`src/rtl/rgb2luma_pipe.sv`:
```
// RGB to luma converter: three-stage elastic pipeline (multiply, sum, round/saturate).
// Coefficients are selected per pixel at accept time and travel with the pixel as products.
// Every stage keeps its own valid bit. A stage loads when it is empty or when its contents
// move on, so bubbles collapse and the pipeline sustains one pixel per cycle.
module rgb2luma_pipe #(
  parameter int unsigned width_p      = 8,
  parameter int unsigned coef_width_p = 16
) (
  input  logic                    clk_i,
  input  logic                    reset_i,
  input  logic [width_p-1:0]      red_i,
  input  logic [width_p-1:0]      green_i,
  input  logic [width_p-1:0]      blue_i,
  input  logic [1:0]              mode_i,
  input  logic [coef_width_p-1:0] coef_r_i,
  input  logic [coef_width_p-1:0] coef_g_i,
  input  logic [coef_width_p-1:0] coef_b_i,
  input  logic                    last_i,
  input  logic                    valid_i,
  output logic                    ready_o,
  output logic [width_p-1:0]      gray_o,
  output logic                    last_o,
  output logic                    sat_o,
  output logic                    valid_o,
  input  logic                    ready_i
);

  localparam int unsigned ProdW = width_p + coef_width_p;
  localparam int unsigned SumW  = ProdW + 2;

  // Rescale a 16-bit fractional constant to coef_width_p fractional bits.
  function automatic logic [coef_width_p-1:0] scale_coef(input logic [15:0] c);
    logic [coef_width_p+15:0] w;
    w = {{coef_width_p{1'b0}}, c};
    if (coef_width_p >= 16) begin
      w = w << (coef_width_p - 16);
    end else begin
      w = w >> (16 - coef_width_p);
    end
    return w[coef_width_p-1:0];
  endfunction

  localparam logic [coef_width_p-1:0] C601R = scale_coef(16'd19595);
  localparam logic [coef_width_p-1:0] C601G = scale_coef(16'd38470);
  localparam logic [coef_width_p-1:0] C601B = scale_coef(16'd7471);
  localparam logic [coef_width_p-1:0] C709R = scale_coef(16'd13933);
  localparam logic [coef_width_p-1:0] C709G = scale_coef(16'd46871);
  localparam logic [coef_width_p-1:0] C709B = scale_coef(16'd4732);
  localparam logic [coef_width_p-1:0] CAvgR = scale_coef(16'd21845);
  localparam logic [coef_width_p-1:0] CAvgG = scale_coef(16'd21846);
  localparam logic [coef_width_p-1:0] CAvgB = scale_coef(16'd21845);

  // Half an LSB of the output, added before truncation for round-half-up.
  localparam logic [SumW-1:0] RoundHalf = SumW'(1) << (coef_width_p - 1);

  // Stage state
  logic                    r_s1_valid;
  logic [ProdW-1:0]        r_s1_prod_r;
  logic [ProdW-1:0]        r_s1_prod_g;
  logic [ProdW-1:0]        r_s1_prod_b;
  logic                    r_s1_last;

  logic                    r_s2_valid;
  logic [SumW-1:0]         r_s2_sum;
  logic                    r_s2_last;

  logic                    r_s3_valid;
  logic [width_p-1:0]      r_s3_gray;
  logic                    r_s3_sat;
  logic                    r_s3_last;

  // Combinational helpers
  logic                    w_s1_en;
  logic                    w_s2_en;
  logic                    w_s3_en;
  logic                    w_accept;
  logic [coef_width_p-1:0] w_coef_r;
  logic [coef_width_p-1:0] w_coef_g;
  logic [coef_width_p-1:0] w_coef_b;
  logic [ProdW-1:0]        w_prod_r;
  logic [ProdW-1:0]        w_prod_g;
  logic [ProdW-1:0]        w_prod_b;
  logic [SumW-1:0]         w_sum;
  logic [SumW-1:0]         w_round;
  logic [SumW-1:0]         w_y;
  logic                    w_sat;
  logic [width_p-1:0]      w_gray;

  // Load enables: a stage loads when empty or when its current content moves on.
  always_comb begin
    w_s3_en  = !r_s3_valid || ready_i;
    w_s2_en  = !r_s2_valid || w_s3_en;
    w_s1_en  = !r_s1_valid || w_s2_en;
    ready_o  = w_s1_en && !reset_i;
    w_accept = valid_i && ready_o;
  end

  // Coefficient selection for the pixel being accepted.
  always_comb begin
    w_coef_r = C601R;
    w_coef_g = C601G;
    w_coef_b = C601B;
    unique case (mode_i)
      2'd0: begin
        w_coef_r = C601R;
        w_coef_g = C601G;
        w_coef_b = C601B;
      end
      2'd1: begin
        w_coef_r = C709R;
        w_coef_g = C709G;
        w_coef_b = C709B;
      end
      2'd2: begin
        w_coef_r = CAvgR;
        w_coef_g = CAvgG;
        w_coef_b = CAvgB;
      end
      2'd3: begin
        w_coef_r = coef_r_i;
        w_coef_g = coef_g_i;
        w_coef_b = coef_b_i;
      end
      default: ;
    endcase
  end

  // S1 datapath: per-channel products.
  always_comb begin
    w_prod_r = ProdW'(red_i) * ProdW'(w_coef_r);
    w_prod_g = ProdW'(green_i) * ProdW'(w_coef_g);
    w_prod_b = ProdW'(blue_i) * ProdW'(w_coef_b);
  end

  // S2 datapath: sum of products, two guard bits so it cannot overflow.
  always_comb begin
    w_sum = SumW'(r_s1_prod_r) + SumW'(r_s1_prod_g) + SumW'(r_s1_prod_b);
  end

  // S3 datapath: round half up, drop fraction, clip to the output range.
  always_comb begin
    w_round = r_s2_sum + RoundHalf;
    w_y     = w_round >> coef_width_p;
    w_sat   = |w_y[SumW-1:width_p];
    w_gray  = w_sat ? {width_p{1'b1}} : w_y[width_p-1:0];
  end

  // S1 register: valid bit resets, products and marker are unreset data.
  always_ff @(posedge clk_i) begin
    if (reset_i) begin
      r_s1_valid <= 1'b0;
    end else if (w_s1_en) begin
      r_s1_valid <= w_accept;
    end
    if (w_s1_en) begin
      r_s1_prod_r <= w_prod_r;
      r_s1_prod_g <= w_prod_g;
      r_s1_prod_b <= w_prod_b;
      r_s1_last   <= last_i;
    end
  end

  // S2 register: takes whatever S1 holds when allowed to load.
  always_ff @(posedge clk_i) begin
    if (reset_i) begin
      r_s2_valid <= 1'b0;
    end else if (w_s2_en) begin
      r_s2_valid <= r_s1_valid;
    end
    if (w_s2_en) begin
      r_s2_sum  <= w_sum;
      r_s2_last <= r_s1_last;
    end
  end

  // S3 register: output stage, fully reset so outputs read zero after reset.
  always_ff @(posedge clk_i) begin
    if (reset_i) begin
      r_s3_valid <= 1'b0;
      r_s3_gray  <= '0;
      r_s3_sat   <= 1'b0;
      r_s3_last  <= 1'b0;
    end else if (w_s3_en) begin
      r_s3_valid <= r_s2_valid;
      r_s3_gray  <= w_gray;
      r_s3_sat   <= w_sat;
      r_s3_last  <= r_s2_last;
    end
  end

  // Outputs come straight from the S3 register, so they hold while stalled.
  always_comb begin
    valid_o = r_s3_valid;
    gray_o  = r_s3_gray;
    sat_o   = r_s3_sat;
    last_o  = r_s3_last;
  end

endmodule

```
`config.mk`:
```
export PLATFORM = ihp-sg13g2
export DESIGN_NAME = rgb2luma_pipe
export DESIGN_NICKNAME = d
export VERILOG_FILES = /design/src/rtl/rgb2luma_pipe.sv
export SDC_FILE = /design/constraint.sdc
export NUM_CORES = 1
export LEC_CHECK = 0
export ABC_CLOCK_PERIOD_IN_PS = 4900
export BUFFER_PORTS_ARGS = -buffer_cell sg13g2_buf_2
export CORE_UTILIZATION = 60
export CTS_BUF_LIST = sg13g2_buf_4
export DETAILED_ROUTE_END_ITERATION = 12
export PLACE_DENSITY = 0.87
export SLEW_MARGIN = 20
export SYNTH_ARGS = -nofsm -noshare
export SYNTH_HDL_FRONTEND = slang
export SYNTH_SLANG_ARGS = --single-unit
```
`constraint.sdc`:
```
create_clock -name clk_i -period 4.9 [get_ports clk_i]
set_clock_uncertainty 0.2 [all_clocks]
set_input_delay 0.98 -clock clk_i [delete_from_list [all_inputs] [get_ports clk_i]]
set_output_delay 0.98 -clock clk_i [all_outputs]
set_load 0.02 [all_outputs]
```
`ihp-sg13g2_excerpts/config.mk`:
```
# Some lines of ihp-sg13g2/config.mk
# A value set with ?= is a default, which the design's own settings replace.
export DONT_USE_CELLS += \
sg13g2_lgcp_1 \
sg13g2_sighold \
sg13g2_slgcp_1 \
sg13g2_dfrbp_2
export CORE_MARGIN ?= 17.5
export PLACE_DENSITY ?= 0.65
export MIN_ROUTING_LAYER    ?= Metal2
export MAX_ROUTING_LAYER    ?= Metal5
```
`ihp-sg13g2_excerpts/tech.lef`:
```
# Some lines of ihp-sg13g2/lef/sg13g2_tech.lef
LAYER Metal1
  TYPE ROUTING ;
  DIRECTION HORIZONTAL ;
  PITCH 0.42 ;
  WIDTH 0.16 ;
END Metal1
LAYER Metal2
  TYPE ROUTING ;
  DIRECTION VERTICAL ;
  PITCH 0.48 ;
  WIDTH 0.20 ;
END Metal2
LAYER Metal3
  TYPE ROUTING ;
  DIRECTION HORIZONTAL ;
  PITCH 0.42 ;
  WIDTH 0.20 ;
END Metal3
LAYER Metal4
  TYPE ROUTING ;
  DIRECTION VERTICAL ;
  PITCH 0.48 ;
  WIDTH 0.20 ;
END Metal4
LAYER Metal5
  TYPE ROUTING ;
  DIRECTION HORIZONTAL ;
  PITCH 0.42 ;
  WIDTH 0.20 ;
END Metal5
# Some lines of ihp-sg13g2/lef/sg13g2_stdcell.lef
SITE CoreSite
  CLASS CORE ;
  SIZE 0.48 BY 3.78 ;
END CoreSite
```
`ihp-sg13g2_excerpts/setRC.tcl`:
```
# Some lines of ihp-sg13g2/setRC.tcl
# Resistance in kohm and capacitance in pF, per um of wire. Final timing uses extracted values instead.
set_layer_rc -layer Metal2 -resistance 2.53519E-03 -capacitance 1.69121E-04
set_layer_rc -layer Metal3 -resistance 1.54329E-03 -capacitance 1.82832E-04
set_layer_rc -layer Metal4 -resistance 6.31424E-04 -capacitance 1.66454E-04
set_layer_rc -layer Metal5 -resistance 6.84051E-04 -capacitance 8.57431E-05
set_wire_rc -signal -resistance 2.07259E-03 -capacitance 1.73072E-04
set_wire_rc -clock -resistance 2.48603E-03 -capacitance 1.44812E-04
```
`ihp-sg13g2_excerpts/cells.lib`:
```
/* Parts of the Liberty data used for synthesis and timing (excerpt, values as in the source). It
   holds, for a selection of cell families, the type with the most instances after synthesis of run
   1. It also covers part of the worst setup path after layout of run 1. Delay tables are given for
   some arcs of that path. Where several tables fit an arc's edges, the slowest sets its delay;
   tables that set no delay on this path are left out. The other tables are samples, cut to their
   first index points. Everything else is left out. */
/* ihp-sg13g2/lib/sg13g2_stdcell_typ_1p20V_25C.lib */
library (sg13g2_stdcell_typ_1p20V_25C) {
  delay_model : table_lookup;
  capacitive_load_unit (1,pf);
  leakage_power_unit : "1pW";
  time_unit : "1ns";
  voltage_unit : "1V";
  input_threshold_pct_fall : 50;
  input_threshold_pct_rise : 50;
  nom_temperature : 25;
  nom_voltage : 1.2;
  output_threshold_pct_fall : 50;
  output_threshold_pct_rise : 50;
  slew_lower_threshold_pct_fall : 20;
  slew_lower_threshold_pct_rise : 20;
  slew_upper_threshold_pct_fall : 80;
  slew_upper_threshold_pct_rise : 80;
  operating_conditions (sg13g2_stdcell_typ_1p20V_25C) {
    process : 1;
    temperature : 25;
    voltage : 1.2;
  }
  power_lut_template (POWER_7x7ds1) {
    variable_1 : input_transition_time;
    variable_2 : total_output_net_capacitance;
  }
  lu_table_template (TIMING_DELAY_7x7ds1) {
    variable_1 : input_net_transition;
    variable_2 : total_output_net_capacitance;
  }
  cell (sg13g2_a221oi_1) {
    area : 14.5152;
    pin (Y) {
      direction : "output";
      function : "!((A1*A2)+(B1*B2)+C1)";
      max_capacitance : 0.3;
      timing () {
        related_pin : "B1";
        timing_sense : negative_unate;
        timing_type : combinational;
        when : "(A1 * !A2 * B2 * !C1)";
        cell_fall (TIMING_DELAY_7x7ds1) {
          index_1 ("0.0186, 0.0966, 0.174, 0.3294, 0.6408, 1.263, 2.5074");
          index_2 ("0.001, 0.0234, 0.039, 0.0648, 0.108, 0.18, 0.3");
          values ( \
            "0.0456987, 0.140543, 0.204977, 0.311165, 0.488858, 0.783945, 1.27583", \
            "0.0772352, 0.182867, 0.247744, 0.354006, 0.531577, 0.826971, 1.31864", \
            "0.0973099, 0.22022, 0.288454, 0.39594, 0.573366, 0.868583, 1.36089", \
            "0.125271, 0.279726, 0.35872, 0.474954, 0.656384, 0.951571, 1.4426", \
            "0.164035, 0.369101, 0.468489, 0.607673, 0.810948, 1.11896, 1.61198", \
            "0.214233, 0.495308, 0.626451, 0.807252, 1.05676, 1.41303, 1.94152", \
            "0.276867, 0.662791, 0.844992, 1.08689, 1.41815, 1.86809, 2.49803" \
          );
        }
      }
    }
    pin (A1) {
      direction : "input";
      capacitance : 0.00296655;
    }
    pin (A2) {
      direction : "input";
      capacitance : 0.00300247;
    }
    pin (B1) {
      direction : "input";
      capacitance : 0.00292453;
    }
    pin (B2) {
      direction : "input";
      capacitance : 0.00302059;
    }
    pin (C1) {
      direction : "input";
      capacitance : 0.0028559;
    }
  }
  cell (sg13g2_nand2_1) {
    area : 7.2576;
    cell_leakage_power : 81.2456;
    pin (Y) {
      direction : "output";
      function : "!(A*B)";
      max_capacitance : 0.3;
    }
    pin (A) {
      direction : "input";
      capacitance : 0.00288593;
    }
    pin (B) {
      direction : "input";
      capacitance : 0.00297812;
    }
  }
  cell (sg13g2_nand2b_1) {
    area : 9.072;
    pin (Y) {
      direction : "output";
      function : "!(!A_N*B)";
      max_capacitance : 0.3;
      timing () {
        related_pin : "B";
        timing_sense : negative_unate;
        timing_type : combinational;
        cell_fall (TIMING_DELAY_7x7ds1) {
          index_1 ("0.0186, 0.0966, 0.174, 0.3294, 0.6408, 1.263, 2.5074");
          index_2 ("0.001, 0.0234, 0.039, 0.0648, 0.108, 0.18, 0.3");
          values ( \
            "0.0378554, 0.132506, 0.196462, 0.302053, 0.478916, 0.773413, 1.26427", \
            "0.0611691, 0.167966, 0.232847, 0.338875, 0.515902, 0.81089, 1.30158", \
            "0.0754259, 0.198831, 0.266945, 0.37446, 0.551809, 0.846785, 1.33795", \
            "0.0940075, 0.24977, 0.326231, 0.441276, 0.622631, 0.918241, 1.40941", \
            "0.118875, 0.329258, 0.423382, 0.556032, 0.754215, 1.0608, 1.55492", \
            "0.15409, 0.447406, 0.570418, 0.737968, 0.97323, 1.31611, 1.83709", \
            "0.205912, 0.609021, 0.783527, 1.00924, 1.31097, 1.72908, 2.32408" \
          );
        }
      }
    }
    pin (A_N) {
      direction : "input";
      capacitance : 0.00224218;
    }
    pin (B) {
      direction : "input";
      capacitance : 0.00302537;
    }
  }
  cell (sg13g2_nor2b_1) {
    area : 9.072;
    pin (Y) {
      direction : "output";
      function : "!(A+!B_N)";
      max_capacitance : 0.3;
      timing () {
        related_pin : "A";
        timing_sense : negative_unate;
        timing_type : combinational;
        cell_fall (TIMING_DELAY_7x7ds1) {
          index_1 ("0.0186, 0.0966, 0.174, 0.3294, 0.6408, 1.263, 2.5074");
          index_2 ("0.001, 0.0234, 0.039, 0.0648, 0.108, 0.18, 0.3");
          values ( \
            "0.0218649, 0.0737125, 0.108211, 0.165156, 0.260477, 0.419347, 0.684112", \
            "0.0430792, 0.119788, 0.157283, 0.215415, 0.310776, 0.469645, 0.734273", \
            "0.0544813, 0.15415, 0.198173, 0.261727, 0.359744, 0.518857, 0.783385", \
            "0.0687593, 0.205549, 0.262289, 0.339516, 0.449647, 0.615229, 0.880707", \
            "0.0872191, 0.280762, 0.358065, 0.460062, 0.597672, 0.79008, 1.07372", \
            "0.108967, 0.384378, 0.495463, 0.635317, 0.822715, 1.06855, 1.40809", \
            "0.130693, 0.515384, 0.677396, 0.882971, 1.1426, 1.48354, 1.92662" \
          );
        }
      }
    }
    pin (A) {
      direction : "input";
      capacitance : 0.00292348;
    }
    pin (B_N) {
      direction : "input";
      capacitance : 0.00226593;
    }
  }
  cell (sg13g2_o21ai_1) {
    area : 9.072;
    cell_leakage_power : 126.64;
    pin (Y) {
      direction : "output";
      function : "!((A1+A2)*B1)";
      max_capacitance : 0.3;
    }
    pin (A1) {
      direction : "input";
      capacitance : 0.00337155;
    }
    pin (A2) {
      direction : "input";
      capacitance : 0.0033406;
    }
    pin (B1) {
      direction : "input";
      capacitance : 0.00320963;
    }
  }
  cell (sg13g2_xnor2_1) {
    area : 14.5152;
    cell_leakage_power : 194.767;
    pin (Y) {
      direction : "output";
      function : "!(A^B)";
      max_capacitance : 0.3;
      internal_power () {
        related_pin : "B";
        rise_power (POWER_7x7ds1) {
          index_1 ("0.0186, 0.0966, 0.174");
          index_2 ("0.001, 0.0234");
          values ( \
            "0.00795466, 0.0079216", \
            "0.00761747, 0.00777512", \
            "0.00762305, 0.00778906" \
          );
        }
      }
    }
    pin (A) {
      direction : "input";
      capacitance : 0.00562179;
    }
    pin (B) {
      direction : "input";
      capacitance : 0.00508831;
    }
  }
}
```
# Word level (Yosys, flattened, before mapping)

Cells that the tools add are included.

Add/sub/neg operators: 3
Multiply operators: 3
Eq/ne operators: 3
Mux-type cells: 4
Reductions and logical operators: 11

Operators by type and width:

| cell                   | number |
|---|---|
| $pmux 16 s4            | 3 |
| $mul 8x16->24          | 3 |
| $add 25x24->26         | 1 |
| $add 26x16->26 const B | 1 |
| $add 24x24->25         | 1 |
| $mux 8                 | 1 |
| $eq 2x2->1 const B     | 2 |
| $logic_not 1->1        | 4 |
| $logic_or 1x1->1       | 3 |
| $eq 2x1->1 const B     | 1 |
| $logic_and 1x1->1      | 2 |
| $logic_not 2->1        | 1 |
| $reduce_or 2->1        | 1 |

Register bits: 113
Bits of input ports: 79
Word-level logic and storage cells: 36

# Logic depth before layout (Yosys ltp)

Gate-level depths: netlist of run 1.

Depth in word-level cells: 6
Gate-level depth with buffers: 29
Mapped depth without buffers: 20

# Worst setup path before layout of run 1

No wires, ideal clock.

Path type: input-to-reg
Start: input mode_i[1]
End: register r_s1_prod_r[22]
Setup time: 128 ps
Data arrival time: 3880 ps
Data required time: 4572 ps
Path slack: 691 ps
Stages: 26
Buffers on the path: 6
Cell sequence: buf_16 buf_16 buf_16 buf_8 nor2b_1 a22oi_1 nand4_1 buf_1 nor2b_1 a221oi_1 xor2_1 xnor2_1 xor2_1 xnor2_1 a21oi_2 nor4_2 nor4_2 nor4_1 nor4_2 or4_1 a21o_2 buf_8 o21ai_1 o21ai_1 xnor2_1 o21ai_1

Cells in the longest elaborated chain, start to end: 3

Ends and longest elaborated chain:

| item                               | RTL line | RTL |
|---|---|---|
| start: declaration                 | 14       | `input logic [1:0] mode_i,` |
| $eq 2x2->1 (tied with other cells) | 103      | `unique case (mode_i)` |
| $pmux 16 s4 (*)                    | 103      |  |
| $mul 8x16->24 (*)                  | 130      | `w_prod_r = ProdW'(red_i) * ProdW'(w_coef_r);` |
| end signal: assignment             | 156      | `r_s1_prod_r <= w_prod_r;` |
| end: declaration                   | 58       | `logic [ProdW-1:0] r_s1_prod_r;` |

Mark *: on every way between the ends. The rest lies on a longest branch, timed or not.
A chain may end at the register's enable or synchronous reset.

# Final worst setup path of run 1

Start: input mode_i[0]
End: register r_s1_prod_g[20]

Cells in the longest elaborated chain, start to end: 3

Ends and longest elaborated chain:

| item                               | RTL line | RTL |
|---|---|---|
| $eq 2x2->1 (tied with other cells) | 103      |  |
| $pmux 16 s4 (*)                    | 103      |  |
| $mul 8x16->24 (*)                  | 131      | `w_prod_g = ProdW'(green_i) * ProdW'(w_coef_g);` |
| end signal: assignment             | 157      | `r_s1_prod_g <= w_prod_g;` |
| end: declaration                   | 59       | `logic [ProdW-1:0] r_s1_prod_g;` |

Marked as above.

# Use of the excerpt's cells after synthesis of run 1

Instances and area:

| cell                          | number | area (µm²) |
|---|---|---|
| nand2_1                       | 592    | 4296.5 |
| xnor2_1                       | 429    | 6227.0 |
| o21ai_1                       | 380    | 3447.4 |
| nand2b_1                      | 93     | 843.7 |
| nor2b_1                       | 73     | 662.3 |
| a221oi_1                      | 57     | 827.4 |
| types not in the excerpt (35) | 2321   | 26684.2 |
| all cells                     | 3945   | 42988.4 |

# Worst setup path after layout of run 1, arc by arc

Extracted parasitics: loads include the wires, and delays are computed at the effective capacitance, not at the whole load.

Path type: input-to-reg
Arrival at the input port: 0.9800 ns

Arcs:

| cell     | pins     | edge in and out | wire delay to the input (ns) | input transition (ns) | fanout | load (pF) | arc delay (ns) |
|---|---|---|---|---|---|---|---|
| buf_2    | A to X   | rise to rise    | 0.0000                       | 0.0001                | 8      | 0.0361    | 0.1005 |
| buf_8    | A to X   | rise to rise    | 0.0005                       | 0.0821                | 8      | 0.0410    | 0.1024 |
| buf_2    | A to X   | rise to rise    | 0.0004                       | 0.0351                | 7      | 0.0418    | 0.1257 |
| buf_1    | A to X   | rise to rise    | 0.0018                       | 0.0942                | 7      | 0.0340    | 0.1773 |
| buf_1    | A to X   | rise to rise    | 0.0010                       | 0.1442                | 6      | 0.0219    | 0.1579 |
| nor2b_1  | B_N to Y | rise to rise    | 0.0001                       | 0.0974                | 2      | 0.0095    | 0.1553 |
| a221oi_1 | B1 to Y  | rise to fall    | 0.0001                       | 0.0965                | 1      | 0.0074    | 0.1072 |
| o21ai_1  | A1 to Y  | fall to rise    | 0.0001                       | 0.0983                | 1      | 0.0086    | 0.1500 |
| xnor2_1  | B to Y   | rise to rise    | 0.0001                       | 0.1198                | 3      | 0.0165    | 0.1815 |
| nor2b_1  | A to Y   | rise to fall    | 0.0001                       | 0.1688                | 1      | 0.0039    | 0.0666 |
| o21ai_1  | A1 to Y  | fall to rise    | 0.0000                       | 0.0455                | 3      | 0.0166    | 0.1864 |
| xor2_1   | A to X   | rise to rise    | 0.0003                       | 0.1949                | 1      | 0.0078    | 0.1784 |
| xor2_1   | B to X   | rise to rise    | 0.0001                       | 0.1021                | 3      | 0.0161    | 0.1957 |
| xor2_1   | A to X   | rise to rise    | 0.0002                       | 0.1642                | 1      | 0.0060    | 0.1603 |
| xnor2_1  | B to Y   | rise to fall    | 0.0000                       | 0.0863                | 3      | 0.0133    | 0.1216 |
| nor2_1   | A to Y   | fall to rise    | 0.0001                       | 0.0957                | 3      | 0.0124    | 0.1356 |
| nand2b_1 | B to Y   | rise to fall    | 0.0001                       | 0.1249                | 1      | 0.0044    | 0.0835 |
| a21o_1   | A2 to X  | fall to fall    | 0.0000                       | 0.0496                | 1      | 0.0041    | 0.1221 |
| a21oi_1  | A2 to Y  | fall to rise    | 0.0000                       | 0.0313                | 3      | 0.0140    | 0.1362 |
| a21oi_1  | A2 to Y  | rise to fall    | 0.0001                       | 0.1400                | 3      | 0.0125    | 0.1399 |
| and3_1   | B to X   | fall to fall    | 0.0002                       | 0.0994                | 1      | 0.0052    | 0.1145 |
| or4_1    | A to X   | fall to fall    | 0.0000                       | 0.0311                | 5      | 0.0296    | 0.2937 |
| a221oi_1 | B1 to Y  | fall to rise    | 0.0005                       | 0.1221                | 1      | 0.0068    | 0.1816 |
| xnor2_1  | A to Y   | rise to rise    | 0.0000                       | 0.1574                | 1      | 0.0045    | 0.1316 |
| a21oi_1  | A2 to Y  | rise to fall    | 0.0000                       | 0.0790                | 1      | 0.0028    | 0.0739 |

Data arrival time: 4.5655 ns
Data required time: 4.9025 ns
Path slack: 0.3370 ns

==> results of run 1 <==
==> final timing paths <==
| path | to | cells after the start | slack, ps |
|---|---|---|---|
| setup / recovery | r_s1_prod_g[20] | 25 | 340 |
| hold / removal | last_o | 2 | 100 |
| setup reg to reg | r_s2_sum[24] | 20 | 1270 |
| hold reg to reg | last_o | 2 | 100 |
==> state kept, by name (all words and copies together), names as in the netlist <==
signal	flops
gray_o	8
r_s2_sum	11
sat_o	1
r_s1_valid	1
r_s1_last	1
valid_o	1
r_s1_prod_g	24
r_s1_prod_r	24
r_s2_last	1
r_s2_valid	1
r_s1_prod_b	24
last_o	1
==> worst max-delay path: stages <==
cell and delay (ps):
buf_2 100, buf_8 100, buf_2 130, buf_1 180, buf_1 160, nor2b_1 160
a221oi_1 110, o21ai_1 150, xnor2_1 180, nor2b_1 70, o21ai_1 190, xor2_1 180
xor2_1 200, xor2_1 160, xnor2_1 120, nor2_1 140, nand2b_1 80, a21o_1 120
a21oi_1 140, a21oi_1 140, and3_1 110, or4_1 290, a221oi_1 180, xnor2_1 130
a21oi_1 70
==> stage by stage <==
step                      hold WS (ps)  util [%]  power [mW]  cell area, sq um
after global placement            79.4      59.4        7.07             42000
after detailed placement          93.3      59.4        7.25             42000
after CTS                          110      59.8        7.61             42300
final                              103      59.8        7.67             42300
after global routing               120      59.8        8.31             42300
after floorplan                   71.2         -        6.50             43700
==> final cells by class <==
| cell class | instances | area (sq um) |
|---|---|---|
| Clock inverter | 14 | 76.2 |
| Timing Repair Buffer | 378 | 3030 |
| Clock buffer | 17 | 247 |
| Fill cell | 4108 | 28400 |
| Tie cell | 98 | 711 |
| Inverter | 136 | 748 |
| Multi-Input combinational cell | 3244 | 32700 |
| Sequential cell | 98 | 4800 |
==> power by group <==
group / total, mW / internal (mW) / switching (mW)
clock: 0.350 / 0.136 / 0.213
sequential: 1.92 / 1.68 / 0.245
combinational: 5.39 / 2.33 / 3.07
total: 7.67 / 4.14 / 3.52
==> placed cells by master (no fill, tap or decap), types with 5 or more instances in the layout <==
| cell type | instances |
|---|---|
| nand3_1 | 128 |
| and2_1 | 130 |
| and4_1 | 12 |
| dfrbpq_1 | 98 |
| xnor2_1 | 429 |
| nand3b_1 | 24 |
| or4_1 | 6 |
| or2_1 | 78 |
| nand2_2 | 11 |
| a21oi_1 | 332 |
| xor2_1 | 155 |
| mux2_1 | 16 |
| nand4_1 | 38 |
| nand2b_1 | 93 |
| a22oi_1 | 102 |
| nor3_2 | 5 |
| nand2_1 | 592 |
| nor2_1 | 326 |
| and3_1 | 34 |
| nor4_1 | 16 |
| nor3_1 | 49 |
| buf_4 | 19 |
| inv_1 | 148 |
| a221oi_1 | 57 |
| a21oi_2 | 7 |
| or3_1 | 13 |
| buf_2 | 115 |
| tiehi | 98 |
| nor2b_1 | 73 |
| a21o_1 | 122 |
| nor4_2 | 8 |
| o21ai_1 | 380 |
| buf_1 | 257 |
==> synthesized netlist by cell type, types with 37 or more instances <==
cell | number | area share, %
a21o_1 | 122 | 3.6
buf_1 | 283 | 4.8
nor2_1 | 326 | 5.5
nand4_1 | 38 | 0.96
o21ai_1 | 380 | 8.0
nor3_1 | 49 | 1.0
buf_4 | 37 | 1.2
xor2_1 | 155 | 5.2
nand2b_1 | 93 | 2.0
a22oi_1 | 102 | 2.6
nand2_1 | 592 | 10
a221oi_1 | 57 | 1.9
nor2b_1 | 73 | 1.5
a21oi_1 | 332 | 7.0
or2_1 | 78 | 1.6
inv_1 | 134 | 1.7
dfrbpq_1 | 98 | 11
buf_2 | 102 | 2.2
xnor2_1 | 429 | 14
and2_1 | 130 | 2.7
nand3_1 | 128 | 2.7
==> cell families after synthesis <==
logic type | count (synthesis) | share of synthesized area (%)
AO/OA/AOI/OAI | 1003 | 23.5
XOR/XNOR | 584 | 19.7
buffers and inverters | 602 | 12.7
flip-flops | 98 | 11.2
multiplexers | 16 | 0.675
other | 1 | 0.0169
AND/OR/NAND/NOR | 1641 | 32.2
==> layer usage <==
layer | GRT usage (%) | wire (microns) | share of wire [%] | vias to the layer above
Metal1 | - | - | - | 13000
Metal2 | 30.5 | 43000 | 47 | 11500
Metal3 | 19.6 | 39400 | 43 | 1364
Metal4 | 1.14 | 8130 | 9.0 | 37
Metal5 | 0.0222 | 226 | 0.25 | -
==> repair_timing <==
item                                    CTS  global route
setup buffers                             0             1
gates resized for setup                   0             0
hold buffers                              0             0
endpoints found under the setup margin    0             1
==> reports/results.tsv, run 1 <==
metric	value	unit
status	finished with violations	
failing checks	max-fanout violations	
root buffer selected by CTS	buf_4	
final wirelength	90800	microns
Antenna Cells	0	
HP Start	last_o	
Setup CP Type	primary input to register	
Critical Path End Type	register	
row count	70	
clock sinks	98	
reg2reg start	r_s1_prod_g[3]	
slew margin rel.	83.1	%
required time worst endpoint	4900	ps
Fin. Hold Viols	0	
WL per Instance	22.8	microns
Slew Limit Fails	0	
via count	25900	
RSZ-0062 raised after global routing	false	
maxcap violations	0	
Setup violations, final	0	
die area	0.0916	sq mm
CTS buffer count	17	
starting density of the core	60.8	%
Leakage Power	1940	nW
first-pass GRT wire length	145000	microns
Worst-Skew Late Latency	320	ps
HP Class	register to register	
I/O pins	91	
final worst path period need	4560	ps
crit path DAT	4570	ps
pwr/cell area	181	mW/mm^2
Fmax	219	MHz
DP Cell Count	3953	
Die W	303	microns
worst slew pin tran	423	ps
Iteration-0 DRC Markers	2257	
Detail Route Antenna Nets	0	
# nets final	4052	
Synth cell types	41	
largest net degree at the start of global routing	17	
number of global-route vias before repair	23800	
Syn-to-layout area delta	-1.56	%
Pre-antenna DRT Iters	5	
vias per cell	6.50	
Seq/Total Area, Yosys	11.2	%
die height	303	microns
Cells after Synth	3945	
core area	0.0707	sq mm
CTS max path bufs	2	
Port Buffer Count	90	
crit path from	mode_i[0]	
GRT Overall Usage	12.5	%
CTS tree	built	
DRC	0	
critical path launch point type	primary input	
worst-case vdd ir drop	9980	uV
post-DP HPWL	76200	microns
H-tree lvl count	4	
total gr overflow	0	
CP max FO	8	
final non-filler cell total	3985	
final period utilization	93.1	%
Synth Flop Type	dfrbpq_1	
pins over their fanout limit	1	
Placer Congestion	0.560	
final worst-path setup slack	337	ps
synth warn	1	
cell area after synthesis	0.0430	sq mm
pre-CTS setup slack	81.4	ps
n_taps	0	
TNS Setup	0	ps
antenna violations before repair	0	
#FFs+latches synth	98	
average size of a mapped cell	10.9	sq um
fraction of layout cells with a size suffix above 1	4.49	%
Worst-path clk slew	60	ps
Note: power is estimated with default switching activity, not from simulation.
==> run 2, diff against run 1 <==
CTS_BUF_LIST = sg13g2_buf_8   (was sg13g2_buf_4)
PLACE_DENSITY = 0.79   (was 0.87)
==> run 2 against run 1 <==
Net effect:
- the flow still finishes with violations (max-fanout violations)
- cell count is 0.15% higher
- non-clock buffer count is 6 higher
- sequential share of layout area hardly changed
- first-iteration DRC count is 10% lower
- power is 1.5% higher
- flip-flop and latch count stayed put
- sequential power hardly changed
- clock power is 36% higher
- worst setup slack worse by 21 ps
- register-to-register slack better by 190 ps
- critical path depth stayed put
- critical path type unchanged
- critical endpoint is now r_s1_prod_r[23]
- largest power group unchanged
==> reports/results.tsv, run 2 (same netlist as run 1, synthesis figures left out) <==
metric	value	unit	change
TNS Setup	0	ps	unchanged
Hold Buf Count CTS	0		unchanged
fin area	0.0425	sq mm	+0.35%
Crit-path slowest cell	and2_1		
first-pass GRT wire length	148000	microns	+1.9%
vias per cell	6.47		-0.52%
Die W	303	microns	unchanged
WL per Instance	23.3	microns	+2.4%
core area	0.0707	sq mm	unchanged
post-DP HPWL	78900	microns	+3.5%
DRC	0		unchanged
clock sinks	98		unchanged
fraction of layout cells with a size suffix above 1	4.33	%	-0.16 points
largest net degree at the start of global routing	17		unchanged
n_taps	0		unchanged
Setup CP Type	primary input to register		
Pre-antenna DRT Iters	5		unchanged
required time worst endpoint	4810	ps	-90 ps
Post-DP Area	0.0420	sq mm	about the same
worst slew pin tran	414	ps	-9.19 ps
DP Cell Count	3960		+0.18%
CTS max path bufs	2		unchanged
Worst-path clk slew	30	ps	-30 ps
sequential share of power	24.9	%	-0.2 points
Antenna Cells	0		unchanged
status	finished with violations		
Syn-to-layout area delta	-1.21	%	
final non-filler cell total	3991		+0.15%
most frequent cells in the layout	nand2_1 (592), xnor2_1 (429), o21ai_1 (380)		
maxcap violations	0		unchanged
share of total power in combinational logic	68.9	%	-1.5 points
CTS tree	built		
largest registers	r_s1_prod_b x24, r_s1_prod_g x24, r_s1_prod_r x24		
Fin. Hold Viols	0		unchanged
final wirelength	93200	microns	+2.6%
CTS buffer count	17		unchanged
worst-case vdd ir drop	7830	uV	-21%
# nets final	4058		+0.15%
final worst path period need	4580	ps	+20.5 ps
Slew Limit Fails	0		unchanged
Hold Worst Slack	98.9	ps	-4.20 ps
starting density of the core	60.8	%	unchanged
via count	25800		-0.37%
Port Buffer Count	90		unchanged
CP max FO	8		unchanged
I/O pins	91		unchanged
Post-CTS Resized	0		unchanged
critical path launch point type	primary input		
GRT Overall Usage	12.8	%	+0.32 points
Clock power frac	6.1	%	+1.5 points
Fmax	218	MHz	-0.45%
row count	70		unchanged
final period utilization	93.5	%	+0.42 points
Setup violations, final	0		unchanged
Crit path top cell by count	xnor2_1		
Sw Ratio	45.0	%	-0.94 points
switching power	3.50	mW	-0.61%
RSZ-0062 raised after global routing	false		
Final Core Density	60.0	%	+0.21 points
root buffer selected by CTS	buf_8		
setup repair bufs after CTS	0		unchanged
pwr/cell area	183	mW/mm^2	+1.1%
die height	303	microns	unchanged
Iteration-0 DRC Markers	2030		-10%
die area	0.0916	sq mm	unchanged
Critical Path End Type	register		
Placer Congestion	0.575		+2.7%
number of global-route vias before repair	23800		+0.025%
Worst-Skew Late Latency	240	ps	-80 ps
HP Class	register to register		
antenna violations before repair	0		unchanged
total gr overflow	0		unchanged
failing checks	max-fanout violations		
H-tree lvl count	4		unchanged
pins over their fanout limit	1		unchanged
crit path DAT	4490	ps	-80 ps
crit-path max cell delay	230	ps	-60 ps
Leakage Power	1910	nW	-1.7%
Detail Route Antenna Nets	0		unchanged
internal power	4.27	mW	+3.2%
most common cell after layout, fill and taps aside	nand2_1		
slew margin rel.	83.5	%	+0.37 points
## run 2: cell count changes in the layout (fill, tap and decap cells not counted), sizes merged
cell	delta
buf	+6
## run 2: cell type report
type | instances | area [sq um]
Multi-Input combinational cell | 3244 | 32700
Fill cell | 4211 | 28300
Sequential cell | 98 | 4800
Timing Repair Buffer | 384 | 3030
Inverter | 136 | 748
Tie cell | 98 | 711
Clock buffer | 17 | 401
Clock inverter | 14 | 76.2
## run 2: power groups by stage
stage / clock network (mW) / registers [mW] / logic (mW)
4_1_cts: 0.481 / 1.94 / 5.34
2_1_floorplan: 0 / 1.77 / 4.73
5_1_grt: 0.510 / 1.98 / 5.99
3_3_place_gp: 0 / 1.94 / 5.21
6_report: 0.475 / 1.94 / 5.36
3_5_place_dp: 0 / 1.95 / 5.32
## run 2: layer usage
layer,track usage [%],vias up,wire [microns]
Metal3,20.1,1231,40400
Metal1,-,13000,-
Metal2,31.7,11500,44800
Metal4,0.859,26,7820
Metal5,0.0185,-,170
## run 2: worst paths after layout
kind,start,endpoint,slack (ps),depth (start not counted)
setup / recovery,mode_i[0],r_s1_prod_r[23],320,25
hold / removal,gray_o[1],gray_o[1],100,2
setup reg to reg,r_s1_prod_g[3],r_s2_sum[24],1460,20
hold reg to reg,gray_o[1],gray_o[1],100,2
## run 2: worst max-delay path: cells and delay by family
family | cells | cell delay (ps)
AO/OA/AOI/OAI | 4 | 490
AND/OR/NAND/NOR | 8 | 1170
XOR/XNOR | 7 | 1050
buffers and inverters | 6 | 820
## run 2: stage by stage
| stage | total power, mW | worst slack, ps |
|---|---|---|
| finish | 7.78 | 316 |
| global route | 8.48 | 44.2 |
| CTS | 7.77 | 373 |
| detailed placement | 7.27 | 134 |
| global placement | 7.15 | 213 |
| floorplan | 6.50 | 691 |
==> run 3, diff against run 2 <==
PLACE_DENSITY = 0.81   (was 0.79)
==> run 3 against run 2 <==
Net effect:
- the run still ends with max-fanout violations unresolved
- non-clock buffer count shrank 1
- clock power up 3%
- cell area about the same
- register-to-register slack got worse by 340 ps
- fmax decreased by 0.93%
- utilization is 0.059 points higher
- clock-buffer cell count did not move
- sequential power is essentially flat
==> reports/results.tsv, run 3 (same netlist as run 1, synthesis figures left out) <==
metric	value	unit	change
fraction of layout cells with a size suffix above 1	4.39	%	+0.051 points
most frequent cells in the layout	nand2_1 (592), xnor2_1 (429), o21ai_1 (380)		
Reg2Reg Setup Slack	1120	ps	-340 ps
switching power	3.57	mW	+1.8%
CTS buffer count	17		unchanged
sequential share of power	24.6	%	-0.3 points
# fillers	4199		-0.28%
Reg2Reg Capture Point	r_s2_sum[24]		
grt Metal4 use	0.799	%	-0.060 points
H-tree lvl count	4		unchanged
status	finished with violations		
Clock power frac	6.3	%	+0.2 points
Iteration-0 DRC Markers	1924		-5.2%
final wirelength	91900	microns	-1.4%
Detail Route Antenna Nets	0		unchanged
most common cell after layout, fill and taps aside	nand2_1		
Worst-path clk slew	30	ps	about the same
GRT Overall Usage	12.7	%	-0.16 points
Fmax	216	MHz	-0.93%
Hold Buf Count CTS	0		unchanged
Worst-Skew Late Latency	250	ps	about the same
required time worst endpoint	4820	ps	about the same
Setup CP Type	primary input to register		
total gr overflow	0		unchanged
root buffer selected by CTS	buf_8		
# nets final	4057		-0.025%
crit path DAT	4540	ps	+50 ps
Antenna Cells	0		unchanged
GR peak layer	Metal2		
worst slew pin tran	487	ps	+72.9 ps
starting density of the core	60.8	%	unchanged
reg2reg path depth	20		unchanged
DRC	0		unchanged
Critical Path End Type	register		
largest registers	r_s1_prod_b x24, r_s1_prod_g x24, r_s1_prod_r x24		
pins over their fanout limit	1		unchanged
die area	0.0916	sq mm	unchanged
share of total power in combinational logic	69.1	%	+0.2 points
die height	303	microns	unchanged
I/O pins	91		unchanged
CP max FO	8		unchanged
slew margin rel.	80.6	%	-2.9 points
number of global-route vias before repair	23900		+0.45%
internal power	4.27	mW	about the same
Sw Ratio	45.5	%	+0.45 points
Port Buffer Count	90		unchanged
crit path from	mode_i[0]		
Slew Limit Fails	0		unchanged
clock sinks	98		unchanged
first-pass GRT wire length	145000	microns	-1.6%
final period utilization	94.4	%	+0.88 points
Fin. Hold Viols	0		unchanged
n_taps	0		unchanged
grt Metal2 use	31.0	%	-0.70 points
post-DP HPWL	77200	microns	-2.3%
vias per cell	6.44		-0.43%
CTS max path bufs	2		unchanged
failing checks	max-fanout violations		
reg2reg start	r_s1_prod_g[3]		
Metal2 Wirelength	43600	microns	-2.7%
row count	70		unchanged
Metal4 wire len	7750	microns	-0.91%
WL per Instance	23.0	microns	-1.4%
largest net degree at the start of global routing	17		unchanged
CTS tree	built		
antenna violations before repair	0		unchanged
final worst path period need	4630	ps	+43.1 ps
Metal3 Routed Length	40400	microns	about the same
critical path launch point type	primary input		
HP Class	register to register		
worst-case vdd ir drop	12300	uV	+57%
core area	0.0707	sq mm	unchanged
Power, Total	7.84	mW	+0.81%
Leakage Power	1910	nW	+0.11%
Die W	303	microns	unchanged
Placer Congestion	0.553		-3.8%
GRT Metal3 Usage	20.1	%	+0.033 points
area of the multi-input gates	0.0327	sq mm	about the same
Pre-antenna DRT Iters	5		unchanged
maxcap violations	0		unchanged
crit path to	r_s1_prod_b[21]		
Setup violations, final	0		unchanged
register area	0.00480	sq mm	unchanged
TNS Setup	0	ps	unchanged
pwr/cell area	184	mW/mm^2	+0.71%
Post-DP Area	0.0420	sq mm	about the same
Syn-to-layout area delta	-1.11	%	about the same
fin area	0.0425	sq mm	about the same
via count	25700		-0.46%
==> run 3: cell types whose count changed in the layout (fill, tap and decap cells not counted) <==
cell     change
buf_4        -3
buf_1        -2
buf_8        +4
a21oi_1      -1
a21oi_2      +1
==> run 3: worst min-delay path by stage <==
stage	start	end	slack, ps	cells past startpoint
floorplan	r_s1_prod_r[2]	r_s1_prod_r[2]	70	2
global placement	last_o	last_o	80	2
detailed placement	last_o	last_o	90	2
CTS	last_o	last_o	100	2
global route	gray_o[5]	gray_o[5]	120	2
finish	last_o	last_o	100	2
==> run 3: critical path, stage by stage <==
cell and delay [ps]:
buf_2 100, buf_1 150, buf_1 210, inv_4 120
buf_1 180, nand2_1 90, nand3_1 80, a21oi_1 160
xor2_1 190, xnor2_1 240, nor2b_1 100, a221oi_1 210
xnor2_1 140, o21ai_1 220, a21oi_1 130, nor4_1 280
nor4_2 140, nor3_2 140, nor3_2 70, a21o_2 180
o21ai_1 110, a221oi_1 110, xnor2_1 120, a21oi_1 80
==> run 3: power groups by stage <==
stage                     logic [mW]  registers, mW  clock network, mW
final                           5.42           1.93              0.491
after global placement          5.20           1.93                  0
after detailed placement        5.35           1.94                  0
after floorplan                 4.73           1.77                  0
after global routing            6.02           1.97              0.529
after CTS                       5.38           1.93              0.499
==> run 3: cell type report <==
cell class	count	area share (%)
Multi-Input combinational cell	3244	76.9
Inverter	136	1.76
Clock buffer	17	0.943
Timing Repair Buffer	383	7.20
Clock inverter	14	0.179
Tie cell	98	1.67
Sequential cell	98	11.3
==> run 3: layer usage <==
layer | up-vias | share of wire [%]
Metal1 | 13000 | -
Metal2 | 11500 | 47
Metal3 | 1174 | 44
Metal4 | 19 | 8.4
Metal5 | - | 0.15
==> run 3: per-stage QoR <==
step / util (%) / hold slack (ps) / worst slack, ps / cells
finish: 60.1 / 96.2 / 273 / 3990
detailed placement: 59.4 / 92.6 / 78.0 / 3957
global placement: 59.4 / 82.2 / 232 / 3957
CTS: 60.1 / 102 / 366 / 3988
floorplan: - / 71.2 / 691 / 4042
global route: 60.1 / 120 / -6.52 / 3990
==> run 3: timing repair <==
| item | 4_1_cts | 5_1_grt |
|---|---|---|
| setup buffers | 0 | 2 |
| setup endpoints to repair | 0 | 3 |
| resized for setup | 0 | 1 |
